==> config.mk <==
export PLATFORM = asap7
export DESIGN_NAME = branch_resolve_queue
export DESIGN_NICKNAME = d
export VERILOG_FILES = /design/src/rtl/branch_resolve_queue.sv
export SDC_FILE = /design/constraint.sdc
export NUM_CORES = 1
export LEC_CHECK = 0
export BUFFER_PORTS_ARGS = -buffer_cell BUFx2_ASAP7_75t_R
export CORE_MARGIN = 1
export CORE_UTILIZATION = 45
export CORNER = TC
export CTS_BUF_LIST = BUFx4_ASAP7_75t_R
export CTS_CLUSTER_SIZE = 24
export DETAILED_ROUTE_END_ITERATION = 6
export PLACE_DENSITY_LB_ADDON = 0.1
export SLEW_MARGIN = 0
export SYNTH_ARGS = -nofsm -noshare
export SYNTH_HDL_FRONTEND = slang
export SYNTH_SLANG_ARGS = --single-unit
==> constraint.sdc <==
# times in ps, capacitances in fF
create_clock -name clk -period 730 [get_ports clk]
set_input_delay 0 -clock clk [delete_from_list [all_inputs] [get_ports clk]]
set_output_delay 0 -clock clk [all_outputs]
set_load 2 [all_outputs]
==> src/rtl/branch_resolve_queue.sv <==
// branch_resolve_queue
// Holds predecoded conditional branches from fetch, in program order, until
// execute resolves them. Each resolution is compared with the static
// prediction made at push time. A wrong guess produces a registered one-cycle
// redirect to the correct PC and discards every younger (wrong-path) entry.
module branch_resolve_queue #(
    parameter int DEPTH = 8,
    parameter int XLEN  = 32,
    parameter int CNT_W = 16
) (
    input  logic             clk,
    input  logic             rst_n,
    input  logic             push_valid,
    input  logic [XLEN-1:0]  push_pc,
    input  logic [XLEN-1:0]  push_imm,
    output logic             push_ready,
    output logic             pred_taken,
    output logic [XLEN-1:0]  pred_target,
    input  logic             res_valid,
    input  logic             res_taken,
    input  logic [XLEN-1:0]  res_target,
    input  logic             flush_in,
    output logic             redirect_valid,
    output logic [XLEN-1:0]  redirect_pc,
    output logic             empty,
    output logic             full,
    output logic             underflow_err,
    output logic [CNT_W-1:0] mispredict_count
);

    localparam int PTR_W = $clog2(DEPTH);
    localparam logic [PTR_W:0] FULL_CNT = (PTR_W + 1)'(DEPTH);

    logic [XLEN-1:0]  pc_mem     [DEPTH];
    logic             taken_mem  [DEPTH];
    logic [XLEN-1:0]  target_mem [DEPTH];

    logic [PTR_W-1:0] wr_ptr;
    logic [PTR_W-1:0] rd_ptr;
    logic [PTR_W:0]   count;

    logic             do_pop;
    logic             do_push;
    logic             mispredict;
    logic             clear_q;
    logic [XLEN-1:0]  head_pc;
    logic             head_taken;
    logic [XLEN-1:0]  head_target;
    logic [XLEN-1:0]  correct_pc;

    assign empty       = (count == '0);
    assign full        = (count == FULL_CNT);
    assign push_ready  = !full;
    assign pred_taken  = push_imm[XLEN-1];
    assign pred_target = push_pc + push_imm;

    // Resolve the head entry: detect a mispredict, pick the correct next PC and
    // decide whether this cycle's push survives (it is wrong-path on a clear).
    always_comb begin
        head_pc     = pc_mem[rd_ptr];
        head_taken  = taken_mem[rd_ptr];
        head_target = target_mem[rd_ptr];
        do_pop      = res_valid && !empty;
        mispredict  = 1'b0;
        if (do_pop) begin
            mispredict = (res_taken != head_taken) ||
                         (res_taken && (res_target != head_target));
        end
        correct_pc  = res_taken ? res_target : head_pc + XLEN'(4);
        clear_q     = flush_in || mispredict;
        do_push     = push_valid && !full && !clear_q;
    end

    // Entry storage carries no reset; only slots between the pointers are live.
    always_ff @(posedge clk) begin
        if (do_push) begin
            pc_mem[wr_ptr]     <= push_pc;
            taken_mem[wr_ptr]  <= pred_taken;
            target_mem[wr_ptr] <= pred_target;
        end
    end

    // Pointer and occupancy bookkeeping; a clear drops everything in flight.
    always_ff @(posedge clk or negedge rst_n) begin
        if (!rst_n) begin
            wr_ptr <= '0;
            rd_ptr <= '0;
            count  <= '0;
        end else if (clear_q) begin
            rd_ptr <= wr_ptr;
            count  <= '0;
        end else begin
            if (do_push) begin
                wr_ptr <= wr_ptr + PTR_W'(1);
            end
            if (do_pop) begin
                rd_ptr <= rd_ptr + PTR_W'(1);
            end
            case ({do_push, do_pop})
                2'b10:   count <= count + (PTR_W + 1)'(1);
                2'b01:   count <= count - (PTR_W + 1)'(1);
                default: count <= count;
            endcase
        end
    end

    // One-cycle redirect on a mispredict, suppressed when an external flush wins.
    always_ff @(posedge clk or negedge rst_n) begin
        if (!rst_n) begin
            redirect_valid <= 1'b0;
            redirect_pc    <= '0;
        end else begin
            redirect_valid <= mispredict && !flush_in;
            if (mispredict && !flush_in) begin
                redirect_pc <= correct_pc;
            end
        end
    end

    // Sticky underflow flag and saturating mispredict statistics.
    always_ff @(posedge clk or negedge rst_n) begin
        if (!rst_n) begin
            underflow_err    <= 1'b0;
            mispredict_count <= '0;
        end else begin
            if (res_valid && empty) begin
                underflow_err <= 1'b1;
            end
            if (mispredict && (mispredict_count != {CNT_W{1'b1}})) begin
                mispredict_count <= mispredict_count + CNT_W'(1);
            end
        end
    end

endmodule
Word level (Yosys, flattened, before mapping)

Memory sizes are Yosys's and may differ from the RTL's.
Cells that the tools add are included.

Logic and storage cells: 49
Output and inout bits: 86
RAM bits: 520
Bits in registers: 60
Memories kept: 3
Bits of input ports: 102

Add/subtract/negate cells: 7
Bitwise gates (word level): 1
Eq/ne operators: 6
Reduce and logical (&&, ||, !) cells: 17
Multiplexer cells: 8

Memories:

| name       | depth | bits a word | read ports | clocked after Yosys merged registers in | write ports | line | text |
|---|---|---|---|---|---|---|---|
| pc_mem     | 8     | 32          | 1          | 0                                       | 1           | 34   | `logic [XLEN-1:0] pc_mem [DEPTH];` |
| target_mem | 8     | 32          | 1          | 0                                       | 1           | 36   | `logic [XLEN-1:0] target_mem [DEPTH];` |
| taken_mem  | 8     | 1           | 1          | 0                                       | 1           | 35   | `logic taken_mem [DEPTH];` |

Operators with widths:

| kind                                                | count |
|---|---|
| adder 32 x 3 -> 32 bit, second input constant       | 1 |
| adder 32 bit                                        | 1 |
| 2-to-1 mux 32 bit                                   | 1 |
| inequality test 32 bit                              | 1 |
| adder 16 x 1 -> 16 bit, second input constant       | 1 |
| inequality test 16 bit, second input constant       | 1 |
| one-hot mux 4 bit (2 select lines)                  | 1 |
| logical AND 1 bit                                   | 7 |
| adder 3 x 1 -> 3 bit, second input constant         | 2 |
| 2-to-1 mux 3 bit                                    | 2 |
| adder 4 x 1 -> 4 bit, second input constant         | 1 |
| equality test 4 bit, second input constant          | 1 |
| zero test 1 bit                                     | 4 |
| zero test 4 bit                                     | 1 |
| 2-to-1 mux 4 bit                                    | 1 |
| subtractor 4 x 1 -> 4 bit, second input constant    | 1 |
| 2-to-1 mux 1 bit                                    | 3 |
| nonzero test 3 bit                                  | 1 |
| equality test 2 x 1 -> 1 bit, second input constant | 1 |
| equality test 2 bit, second input constant          | 1 |
| logical OR 1 bit                                    | 2 |
| AND reduction 2 bit                                 | 1 |
| nonzero test 2 bit                                  | 1 |
| inequality test 1 bit                               | 1 |
| inverter 1 bit                                      | 1 |

Longest topological paths before layout

Gate-level depths: netlist (run 1).
An unclocked memory read counts as a cell.

Word-level depth: 11
Depth in mapped cells: 21
Gate-level depth less buffers: 17

Worst setup path after synthesis (run 1)

No wires, ideal clock.

Path type: register -> register
From: register rd_ptr[0]
To: register count[2]
Data required time: 708.1 ps
Slack: 137.4 ps
Stages on the path, launching flop included: 21
Data arrival time: 570.8 ps
Path buffers: 4
Clock period less this slack: 592.6 ps
Path through: DFFASRHQNx1 -> BUFx6f -> BUFx12f -> BUFx3 -> OA211x2 -> OR3x1 -> AO33x2 -> AO221x1 -> NOR3x1 -> AND4x1 -> AOI21x1 -> OR3x1 -> BUFx3 -> NAND2x1 -> FAx1 -> INVx1 -> AND3x1 -> AO21x1 -> AO32x1 -> AO21x1 -> AO32x1

Longest elaborated chain between the ends: 11
Elaborated cells on any way between the ends: 15

Ends and longest elaborated chain:

| element                                                             | line | text |
|---|---|---|
| start, declared                                                     | 39   | `logic [PTR_W-1:0] rd_ptr;` |
| start signal, assigned                                              | 90   | `rd_ptr <= wr_ptr;` |
| start signal, assigned                                              | 97   | `rd_ptr <= rd_ptr + PTR_W'(1);` |
| memory (8 x 32 bit)                                                 | n/a  |  |
| inequality test 32 bit                                              | 67   | `(res_taken && (res_target != head_target));` |
| logical AND 1 bit                                                   | 67   |  |
| logical OR 1 bit *                                                  | 66   | `mispredict = (res_taken != head_taken) \|\|` |
| 2-to-1 mux 1 bit *                                                  | 65   | `if (do_pop) begin` |
| logical OR 1 bit *                                                  | 70   | `clear_q = flush_in \|\| mispredict;` |
| zero test 1 bit                                                     | 71   | `do_push = push_valid && !full && !clear_q;` |
| logical AND 1 bit                                                   | 71   |  |
| equality test 2 x 1 -> 1 bit or equality test 2 bit (tied branches) | 99   | `case ({do_push, do_pop})` |
| one-hot mux 4 bit (2 select lines)                                  | 99   |  |
| 2-to-1 mux 4 bit                                                    | 89   | `end else if (clear_q) begin` |
| end signal, assigned                                                | 100  | `2'b10: count <= count + (PTR_W + 1)'(1);` |
| end signal, assigned                                                | 101  | `2'b01: count <= count - (PTR_W + 1)'(1);` |
| end signal, assigned                                                | 102  | `default: count <= count;` |
| end, declared                                                       | 40   | `logic [PTR_W:0] count;` |

Mark *: on every way between the ends. The rest lies on a longest branch, timed or not.
A chain may end at the register's enable or synchronous reset.

Final worst setup path (run 1)

From: register rd_ptr[2]
To: register redirect_pc[22]

Longest elaborated chain between the ends: 6
Elaborated cells on any way between the ends: 11

Ends and longest elaborated chain:

| element                                                                     | line | text |
|---|---|---|
| parallel branches: the longest is 6 deep, another holds memory (8 x 32 bit) | n/a  |  |
| end signal, assigned                                                        | 115  | `redirect_pc <= correct_pc;` |
| end, declared                                                               | 24   | `output logic [XLEN-1:0] redirect_pc,` |

Parallel ways; which one is timed is not known.

==> impl_metrics.csv, run 1 <==
group,metric,value,unit
setup_path,timing.critical_path.to_type,"register",
global_routing,globalRouteTotalUtil,0.1291,
setup_path,timing.critical_path.slowest_cell_delay,84,ps
clock_tree,numClockSinks,580,
clock_tree,cts_buffers,105,
setup_path,cpMaxStageDelayCell,"OR3x1",
floorplan,floorplan.initialDensity,0.4530,
global_routing,first_global_vias,30320,
clock_tree,postCtsSetupRepairBufs,0,
timing,final_period_minus_worst_setup_slack,743.9,ps
timing,grt_setup_unrepaired,"no",
global_routing,grt_overflow_total,0,
synthesis,largest_family_of_logic_cells_by_synthesized_area,"compound AO/OA/AOI/OAI gates",
timing,final.period_utilization,1.019,
timing,slew_headroom,-0.4016,
global_routing,grt_max_degree,75,
cells_and_area,final_layout_size_suffix_gt1_frac,0.4942,
synthesis,netlist_area,445.2,um2
floorplan,die_h,33.45,um
synthesis,synthFlopType,"DFFHQNx1",
setup_path,crit_chain,"BUFx6f, OR3x1, OA21x2, XNOR2x2, AND4x1, AND4x1, AOI21x1, BUFx3, NAND2x1, BUFx6f, AO221x1, BUFx2, OA21x2, BUFx2",
cells_and_area,area_growth_syn_to_layout,13.63,%
routing,vias,34198,
synthesis,yosys.area_share.adder,0.01006,
synthesis,synth.yosys.seq_area_share,0.3917,
synthesis,yosysWarningCount,1,
timing,finalSetupViolations,14,
timing,timing.final.ws_setup,-13.85,ps
place,port-buffer-count,187,
floorplan,fp.coreArea,982.6,um2
setup_path,cp.required,823,ps
synthesis,post_synth_xor_area_fraction,0.03783,
setup_path,worstPathBufferInverterCount,5,
routing,count_of_antenna_violating_nets_left_after_detailed_routing,0,
synthesis,yosys_top_cell_by_area,"DFFHQNx1",
synthesis,synth_top_area_share,0.3406,
power_and_ir_drop,max-vdd-ir-drop,3.454,mV
routing,detailedRoute.firstIterationViolations,572,
power_and_ir_drop,power_density,11040,nW/um2
setup_path,critical_path_depth,14,
floorplan,top_level_ports,188,
setup_path,reg2regPathDepth,14,
power_and_ir_drop,p_leak,0.4289,uW
routing,m2Wirelength,4996,um
place,pre_cts_slack,64.81,ps
timing,final.hold.worst_slack,10.02,ps
synthesis,synth_top_cells_by_area,"DFFHQNx1 34%, NAND2x1 11%, OA21x2 9.9%, OA211x2 6.5%, DFFASRHQNx1 5.1%",
timing,timing_max_transition_violations_final,47,
routing,drc,0,
synthesis,syn-mean-instance-area,0.1272,um2
synthesis,ys_seq_elements,580,
place,gp_routability_congestion,0.6002,
clock_tree,clk_latency,115,ps
min_path,hold_path_cell_cnt,7,
routing,detailroute.wirelength.m4,1236,um
setup_path,crit_path_arrival_time,837,ps
setup_path,crit_fanout,67,
cells_and_area,antenna-diode-count,0,
clock_tree,clk_transition_reported_paths,18,ps
setup_path,worstSetupStartpointType,"register",
timing,tightest_slew,448.5,ps
clock_tree,holdBufCountCts,415,
routing,wl_per_cell,2.754,um
min_path,class_of_the_tightest_hold_or_removal_check,"input port to register",
setup_path,path_class,"register to register",
floorplan,design.die.area,1119,um2
cells_and_area,finish.net_count,4190,
synthesis,syn_inst_count,3501,
floorplan,die_w,33.45,um
routing,detail_route.wirelength,12270,um
clock_tree,htree_num_levels,3,
clock_tree,cts_buffer_depth,3,
routing,m3WireLength,5677,um
synthesis,synth_compound_gate_area_share,0.2434,
synthesis,synth_top_cells_by_count,"578 x NAND2x1, 520 x DFFHQNx1, 432 x OA21x2, 325 x INVx1, 248 x OA211x2",
place,detailedPlacementHpwl,8091,um
synthesis,simple_gate_share_of_the_synthesized_area,0.2336,
routing,detail_route.vias_per_cell,7.673,
cells_and_area,final_area,505.9,um2
routing,drt-pass1-iter-count,4,
timing,clock.fmax,1.344,GHz
timing,fin_worst_skew,9.931,ps
floorplan,row_count,116,
status,run_status,"complete, but fails checks",
job,drv.max_cap_violation_count,0,
cells_and_area,fillers,5160,
timing,final_hold_viol_count,0,
clock_tree,cts_tree,"built",
power_and_ir_drop,power.total,5583,uW
status,failing_checks,"max-slew violations, negative setup slack",
clock_tree,cts.root.buffer_cell,"BUFx4",
synthesis,asyncSetResetFlopFracSynth,0.1034,
synthesis,yosysMostFrequentCell,"NAND2x1",
setup_path,crit_family,"simple AND/OR/NAND/NOR gates",
place,placed_cell_area,456.6,um2
global_routing,first_pass_grt_wire_length,17880,um
synthesis,post_synth_num_cell_types,46,
## worst paths after layout
path | start | endpoint | slack (ps)
max | rd_ptr[2]$_DFFE_PN0P_ | redirect_pc[22]$_DFFE_PN0P_ | -14
min | res_target[22] | redirect_pc[22]$_DFFE_PN0P_ | 10
max reg2reg | rd_ptr[2]$_DFFE_PN0P_ | redirect_pc[22]$_DFFE_PN0P_ | -14
min reg2reg | redirect_pc[19]$_DFFE_PN0P_ | redirect_pc[19]$_DFFE_PN0P_ | 60
max in group asynchronous | rst_n | redirect_pc[25]$_DFFE_PN0P_ | 667
min in group asynchronous | rst_n | redirect_pc[15]$_DFFE_PN0P_ | 17
## sequential cells by signal (all words and copies together), names as in the netlist
name	cells
redirect_pc	32
redirect_valid	1
mispredict_count	16
taken_mem	8
count	4
underflow_err	1
rd_ptr	3
wr_ptr	3
pc_mem	256
target_mem	256
## power breakdown
part | internal (uW) | leakage, uW | switching (uW) | total, uW
clock network | 420 | 0.0214 | 355 | 775
logic | 1510 | 0.280 | 1300 | 2810
registers | 1730 | 0.128 | 266 | 2000
## cell families after synthesis
kind of cell,after synthesis
compound gates,1009
xor+xnor,105
fa+ha+maj,33
buf+inv,597
flops,580
other cells,1
simple gates,1176
## worst min-delay path, delay by kind of cell
kind	cells	cell delay (ps)
AOI/OAI and AO/OA	2	42
buffers and inverters	5	96
## through the flow
step	setup TNS, ps	util	cells
after global routing	0	0.5148	4457
after detailed placement	0	0.4647	3850
final	-71.67	0.5148	4457
after floorplan	0	-	3560
after CTS	0	0.5144	4452
after global placement	0	0.4647	3850
## layout by cell type, fill, tap and decap left out, drive strengths merged, types with 3 or more instances in the layout
cell       instances
OA22               6
OR3              139
MAJ               31
BUF              862
DFFHQN           520
AND5               3
OAI21             38
INV              341
OA21             432
AND4              15
TIEHI             60
NOR2              38
NAND2            578
AO22               3
OR4               18
AO32               4
XNOR2             55
AO31               3
AND2             231
AND3              42
OR2              106
AO21             216
OR5                5
XOR2              50
AO221              6
AO211             11
AOI21             19
DFFASRHQN         60
AOI211            11
AOI22              5
OA211            248
## final cells by class
type / count / area (um2) / share of cell area
inverter: 326 / 14.30 / 0.02828
tap: 291 / 8.486 / 0.01677
tie: 60 / 2.624 / 0.005188
multi-input combinational: 2323 / 233.6 / 0.4619
sequential: 580 / 174.4 / 0.3447
clock buffer: 172 / 17.55 / 0.03470
clock inverter: 15 / 0.9331 / 0.001845
timing repair buffer: 690 / 53.95 / 0.1066
## routing by layer
metal / track usage / vias up / part of all wire
M2: 0.3181 / 19152 / 0.41
M7: 0.002783 / - / 0.0025
M6: 0 / 4 / 0
M4: 0.03193 / 254 / 0.10
M5: 0.02759 / 4 / 0.027
M3: 0.2525 / 2062 / 0.46
M1: - / 12722 / -
Note: power is estimated with default switching activity, not from simulation.
==> inputs of run 2 (changes only) <==
- GPL_TIMING_DRIVEN: unset -> 0
==> run 2 against run 1 <==
The flow now finishes without violations; utilization is 0.96 points higher; sequential share of layout area is 0.63 points lower; register-to-register slack better by 44 ps; first-iteration DRC count is 20% higher; clock power hardly changed; total power is 3.1% higher; combinational power is 6% higher; worst setup slack better by 44 ps; largest cell class unchanged.
==> impl_metrics.csv, run 2 (synthesis gave the netlist of run 1 again) <==
group,metric,value,unit
timing,final.period_utilization,0.9584,
cells_and_area,antenna-diode-count,0,
setup_path,startpoint,"rd_ptr[0]$_DFFE_PN0P_",
cells_and_area,area_growth_syn_to_layout,15.76,%
routing,count_of_antenna_violating_nets_left_after_detailed_routing,0,
setup_path,timing.critical_path.to_type,"register",
global_routing,first_global_vias,30509,
routing,highest_layer,"M7",
clock_tree,holdBufCountCts,371,
clock_tree,htree_num_levels,3,
power_and_ir_drop,power_density,11170,nW/um2
setup_path,launch_instance_of_the_worst_register_to_register_path,"rd_ptr[0]$_DFFE_PN0P_",
setup_path,cp.required,830,ps
place,gp_routability_congestion,0.6395,
power_and_ir_drop,power.total,5754,uW
routing,detail_route.vias_per_cell,7.886,
clock_tree,postCtsSetupRepairBufs,0,
timing,fin_worst_skew,11.05,ps
clock_tree,cts_buffer_depth,3,
power_and_ir_drop,p_leak,0.4396,uW
clock_tree,numClockSinks,580,
routing,m2Wirelength,5830,um
routing,detail_route.wirelength,14970,um
power_and_ir_drop,max-vdd-ir-drop,2.895,mV
timing,final.hold.worst_slack,7.029,ps
floorplan,die_w,33.45,um
timing,slew_headroom,0.6408,
cells_and_area,layout_common_cells,"742 x BUFx2, 578 x NAND2x1, 520 x DFFHQNx1",
routing,drc,0,
routing,detailedRoute.firstIterationViolations,686,
cells_and_area,largest_registers,"pc_mem (256), target_mem (256), redirect_pc (32)",
setup_path,cpMaxStageDelayCell,"DFFASRHQNx1",
timing,final_hold_viol_count,0,
routing,wl_per_cell,3.258,um
timing,tightest_slew,114.9,ps
cells_and_area,finish.net_count,4331,
floorplan,floorplan.initialDensity,0.4530,
clock_tree,clk_transition_reported_paths,18,ps
setup_path,crit_path_arrival_time,800,ps
setup_path,crit_chain,"BUFx6f, INVx1, BUFx2, OA211x2, OR3x1, AOI21x1, OA22x2, AND5x1, AND4x1, AOI21x1, OR3x1, BUFx3, NAND2x1, FAx1, INVx1, AND3x1, AO21x1, AO32x1, AO21x1, AO32x1",
setup_path,timing.critical_path.slowest_cell_delay,59,ps
clock_tree,cts_buffers,105,
cells_and_area,layout.cells.most_common,"BUFx2",
min_path,class_of_the_tightest_hold_or_removal_check,"input port to register",
global_routing,first_pass_grt_wire_length,20540,um
floorplan,top_level_ports,188,
clock_tree,clk_latency,119,ps
status,run_status,"finished clean",
global_routing,grt_overflow_total,0,
timing,timing_max_transition_violations_final,0,
timing,final_period_minus_worst_setup_slack,699.6,ps
floorplan,fp.coreArea,982.6,um2
routing,drt-pass1-iter-count,4,
timing,setup-tns-final,0,ps
clock_tree,cts.root.buffer_cell,"BUFx4",
global_routing,globalRouteTotalUtil,0.1565,
place,port-buffer-count,180,
floorplan,die_h,33.45,um
clock_tree,cts_tree,"built",
place,detailedPlacementHpwl,10530,um
floorplan,row_count,116,
setup_path,worstSetupStartpointType,"register",
timing,grt_setup_unrepaired,"no",
timing,finalSetupViolations,0,
setup_path,crit_fanout,10,
job,drv.max_cap_violation_count,0,
timing,clock.fmax,1.429,GHz
setup_path,path_class,"register to register",
global_routing,grt_max_degree,61,
min_path,worstHoldStart,"push_imm[2]",
routing,vias,36229,
floorplan,design.die.area,1119,um2
cells_and_area,final_layout_size_suffix_gt1_frac,0.5101,
routing,detailroute.wirelength.m4,1866,um
routing,m3WireLength,6844,um
## run 2: cell count changes in the layout (fill, tap and decap cells not counted), sizes merged
cell / before / now
INV: 341 / 340
BUF: 862 / 1000
## run 2: report_power, final
group	switching (uW)	internal (uW)
Sequential	263	1730
Combinational	1420	1560
Clock	364	412
Total	2050	3710
## run 2: path summary, 6_finish.rpt
check	endpoint	slack [ps]	cells past startpoint
setup / recovery	count[2]$_DFFE_PN0P_	30	20
hold / removal	target_mem[6][3]$_DFFE_PP_	7	5
setup reg to reg	count[2]$_DFFE_PN0P_	30	20
hold reg to reg	redirect_pc[26]$_DFFE_PN0P_	58	1
max in group asynchronous	redirect_pc[21]$_DFFE_PN0P_	660	9
min in group asynchronous	redirect_pc[0]$_DFFE_PN0P_	17	9
## run 2: worst max-delay path: cells and delay by family, from the launching register on
kind / cells / cell delay, ps
AOI/OAI and AO/OA: 8 / 194
adders and majority gates: 1 / 27
buffers and inverters: 5 / 176
DFF: 1 / 59
and+or+nand+nor: 6 / 210
## run 2: cell type report
| class | instances | area (um2) |
|---|---|---|
| well taps | 291 | 8.486 |
| fillers | 5529 | 467.3 |
| multi-input cells | 2323 | 233.6 |
| plain buffers | 271 | 22.83 |
| flip-flops and latches | 580 | 174.4 |
| clock buffers | 169 | 17.25 |
| repair buffers | 560 | 41.03 |
| tie cells | 60 | 2.624 |
| inverters | 326 | 14.27 |
| clock inverters | 14 | 0.8311 |
## run 2: per-stage QoR
stage,instances,util,setup slack (ps),instance area [um2]
final,4594,0.5244,30.36,515.3
after global routing,4594,0.5244,21.59,515.3
after CTS,4585,0.5238,48.44,514.7
after detailed placement,4031,0.4776,49.03,469.3
after global placement,4031,0.4776,49.20,469.3
after floorplan,3560,-,137.4,447.7
## run 2: metal layers
metal	up-vias	global-route usage
M7	-	0.001938
M6	6	0.0008820
M5	12	0.03044
M4	288	0.04923
M3	2617	0.3038
M2	20306	0.3812
M1	13000	-
==> inputs of run 3 (changes only) <==
- CORE_MARGIN: 1 -> unset
- PLACE_DENSITY: unset -> 0.71
- PLACE_DENSITY_LB_ADDON: 0.1 -> unset
==> run 3 against run 2 <==
Hold slack got worse by 0.73 ps; sequential cell count did not move; critical path depth did not move; wire length fell by 5.1%; register-to-register slack improved by 8 ps; non-clock buffer count rose by 6; critical endpoint unchanged; die area did not move; highest routed layer unchanged; worst setup slack improved by 7.9 ps.
==> impl_metrics.csv, run 3 (synthesis gave the netlist of run 1 again) <==
group,metric,value,unit
status,run_status,"finished clean",
timing,clock.fmax,1.446,GHz
cells_and_area,area_growth_syn_to_layout,15.53,%
timing,final_hold_viol_count,0,
setup_path,worst_reg_to_reg_setup_slack,38,ps
setup_path,crit_chain,"BUFx6f, INVx1, BUFx2, OA211x2, OR3x1, AOI21x1, OA22x2, AND5x1, AND4x1, AOI21x1, OR3x1, BUFx3, NAND2x1, FAx1, INVx1, AND3x1, AO21x1, AO32x1, AO21x1, AO32x1",
cells_and_area,layout_common_cells,"748 x BUFx2, 578 x NAND2x1, 520 x DFFHQNx1",
setup_path,cpMaxStageDelayCell,"DFFASRHQNx1",
setup_path,timing.critical_path.slowest_cell_delay,60,ps
timing,fin_worst_skew,10.56,ps
place,gp_routability_congestion,0.6412,
cells_and_area,final_layout_size_suffix_gt1_frac,0.5091,
power_and_ir_drop,power_report.internal_total,3673,uW
min_path,hold-path-endpoint,"target_mem[6][11]$_DFFE_PP_",
cells_and_area,largest_registers,"pc_mem (256), target_mem (256), redirect_pc (32)",
setup_path,crit_fanout,10,
power_and_ir_drop,seq_power_share,0.351,
global_routing,globalRouteTotalUtil,0.1486,
timing,grt_setup_unrepaired,"no",
power_and_ir_drop,share_comb_of_total_power,0.521,
routing,drt-pass1-iter-count,6,
timing,final.period_utilization,0.9476,
floorplan,floorplan.initialDensity,0.4530,
timing,slew_headroom,0.6378,
setup_path,crit_path_arrival_time,794,ps
job,drv.max_cap_violation_count,0,
min_path,hold_path_cell_cnt,5,
timing,timing_max_transition_violations_final,0,
floorplan,die_h,33.45,um
min_path,class_of_the_tightest_hold_or_removal_check,"input port to register",
setup_path,path_class,"register to register",
cells_and_area,finish.net_count,4334,
routing,wl_per_cell,3.099,um
power_and_ir_drop,switching_power,2023,uW
place,placed_cells_incl_taps,4031,
routing,detailedRoute.firstIterationViolations,872,
floorplan,fp.coreArea,982.6,um2
power_and_ir_drop,power_density,11070,nW/um2
cells_and_area,fillers,5226,
routing,drc,0,
clock_tree,cts_buffer_depth,3,
setup_path,launch_instance_of_the_worst_register_to_register_path,"rd_ptr[0]$_DFFE_PN0P_",
global_routing,first_pass_grt_wire_length,19760,um
power_and_ir_drop,max-vdd-ir-drop,2.717,mV
floorplan,top_level_ports,188,
floorplan,design.die.area,1119,um2
setup_path,reg2regPathDepth,20,
floorplan,die_w,33.45,um
setup_path,worstSetupStartpointType,"register",
global_routing,grt_max_degree,61,
power_and_ir_drop,sw_frac_of_total,0.3551,
place,detailedPlacementHpwl,10030,um
clock_tree,postCtsSetupRepairBufs,0,
cells_and_area,fin_cells,4585,
clock_tree,htree_num_levels,3,
cells_and_area,antenna-diode-count,0,
cells_and_area,layout.cells.most_common,"BUFx2",
global_routing,first_global_vias,31378,
timing,finalSetupViolations,0,
min_path,worstHoldStart,"push_imm[11]",
power_and_ir_drop,part_of_the_total_power_dissipated_in_the_clock_network,0.128,
clock_tree,numClockSinks,580,
power_and_ir_drop,p_leak,0.4383,uW
floorplan,row_count,116,
place,port-buffer-count,180,
setup_path,critical_path.reg2reg.endpoint,"count[2]$_DFFE_PN0P_",
clock_tree,cts.root.buffer_cell,"BUFx4",
global_routing,grt_overflow_total,0,
timing,tightest_slew,115.9,ps
routing,count_of_antenna_violating_nets_left_after_detailed_routing,0,
setup_path,cp.required,833,ps
routing,detail_route.wirelength,14210,um
clock_tree,clk_transition_reported_paths,19,ps
clock_tree,cts_tree,"built",
clock_tree,clk_latency,119,ps
setup_path,timing.critical_path.to_type,"register",
clock_tree,cts_buffers,102,
routing,vias,36132,
timing,setup-tns-final,0,ps
routing,detail_route.vias_per_cell,7.880,
timing,final_period_minus_worst_setup_slack,691.8,ps
[run 3: changes by cell type in the layout (fill, tap and decap cells not counted)]
cell and change:
INVx2 -3, BUFx4 -16, INVx4 +4, BUFx2 +6
[run 3: how the worst max path moves through the flow]
stage | end | cells past startpoint | start | slack (ps)
after detailed placement | count[2]$_DFFE_PN0P_ | 20 | rd_ptr[0]$_DFFE_PN0P_ | 50
after global placement | count[2]$_DFFE_PN0P_ | 20 | rd_ptr[0]$_DFFE_PN0P_ | 54
after global routing | count[2]$_DFFE_PN0P_ | 20 | rd_ptr[0]$_DFFE_PN0P_ | 29
after floorplan | count[2]$_DFFE_PN0P_ | 20 | rd_ptr[0]$_DFFE_PN0P_ | 137
after CTS | count[2]$_DFFE_PN0P_ | 20 | rd_ptr[0]$_DFFE_PN0P_ | 50
final | count[2]$_DFFE_PN0P_ | 20 | rd_ptr[0]$_DFFE_PN0P_ | 38
[run 3: layout make-up]
cell class | count | area (um2) | area share
Multi-Input combinational cell | 2323 | 233.6 | 0.4543
Sequential cell | 580 | 174.4 | 0.3391
Timing Repair Buffer | 566 | 41.47 | 0.08062
Buffer | 271 | 22.83 | 0.04439
Clock buffer | 153 | 15.62 | 0.03036
Inverter | 326 | 14.27 | 0.02775
Tap cell | 291 | 8.486 | 0.01650
Tie cell | 60 | 2.624 | 0.005103
Clock inverter | 15 | 1.006 | 0.001956
[run 3: layer usage]
metal  GRT usage  wire length (um)
M7      0.007455                84
M6      0.002040                36
M2        0.3396              4888
M4       0.04190              1968
M5       0.04337               590
M3        0.2963              6638
[run 3: critical path, delay by kind of cell (launching register included)]
kind	cells	cell delay (ps)
DFF	1	60
and+or+nand+nor	6	208
adders and majority gates	1	28
buffers and inverters	5	181
AOI/OAI and AO/OA	8	188
[run 3: power by group through the flow]
stage	Combinational (uW)	Clock [uW]	Sequential [uW]
3_5_place_dp	2820	0	2030
5_1_grt	3060	764	2020
2_1_floorplan	2360	0	2000
6_report	2970	731	2000
3_3_place_gp	2810	0	2030
4_1_cts	2920	725	2000
[run 3: repair_timing]
action                     4_1_cts  5_1_grt
setup endpoints to repair        0        0
hold endpoints to repair       587        9
hold buffers                   383        3
[run 3: metrics by stage]
stage	hold WS (ps)	area [um2]	utilization	total power, uW	setup WS [ps]
finish	6.298	514.3	0.5234	5696	38.24
global route	0.5567	514.3	0.5234	5840	29.46
CTS	0.1619	514.1	0.5232	5644	50.20
detailed placement	31.58	469.3	0.4776	4853	50.06
global placement	31.08	469.3	0.4776	4836	53.96
floorplan	-21.16	447.7	-	4360	137.4
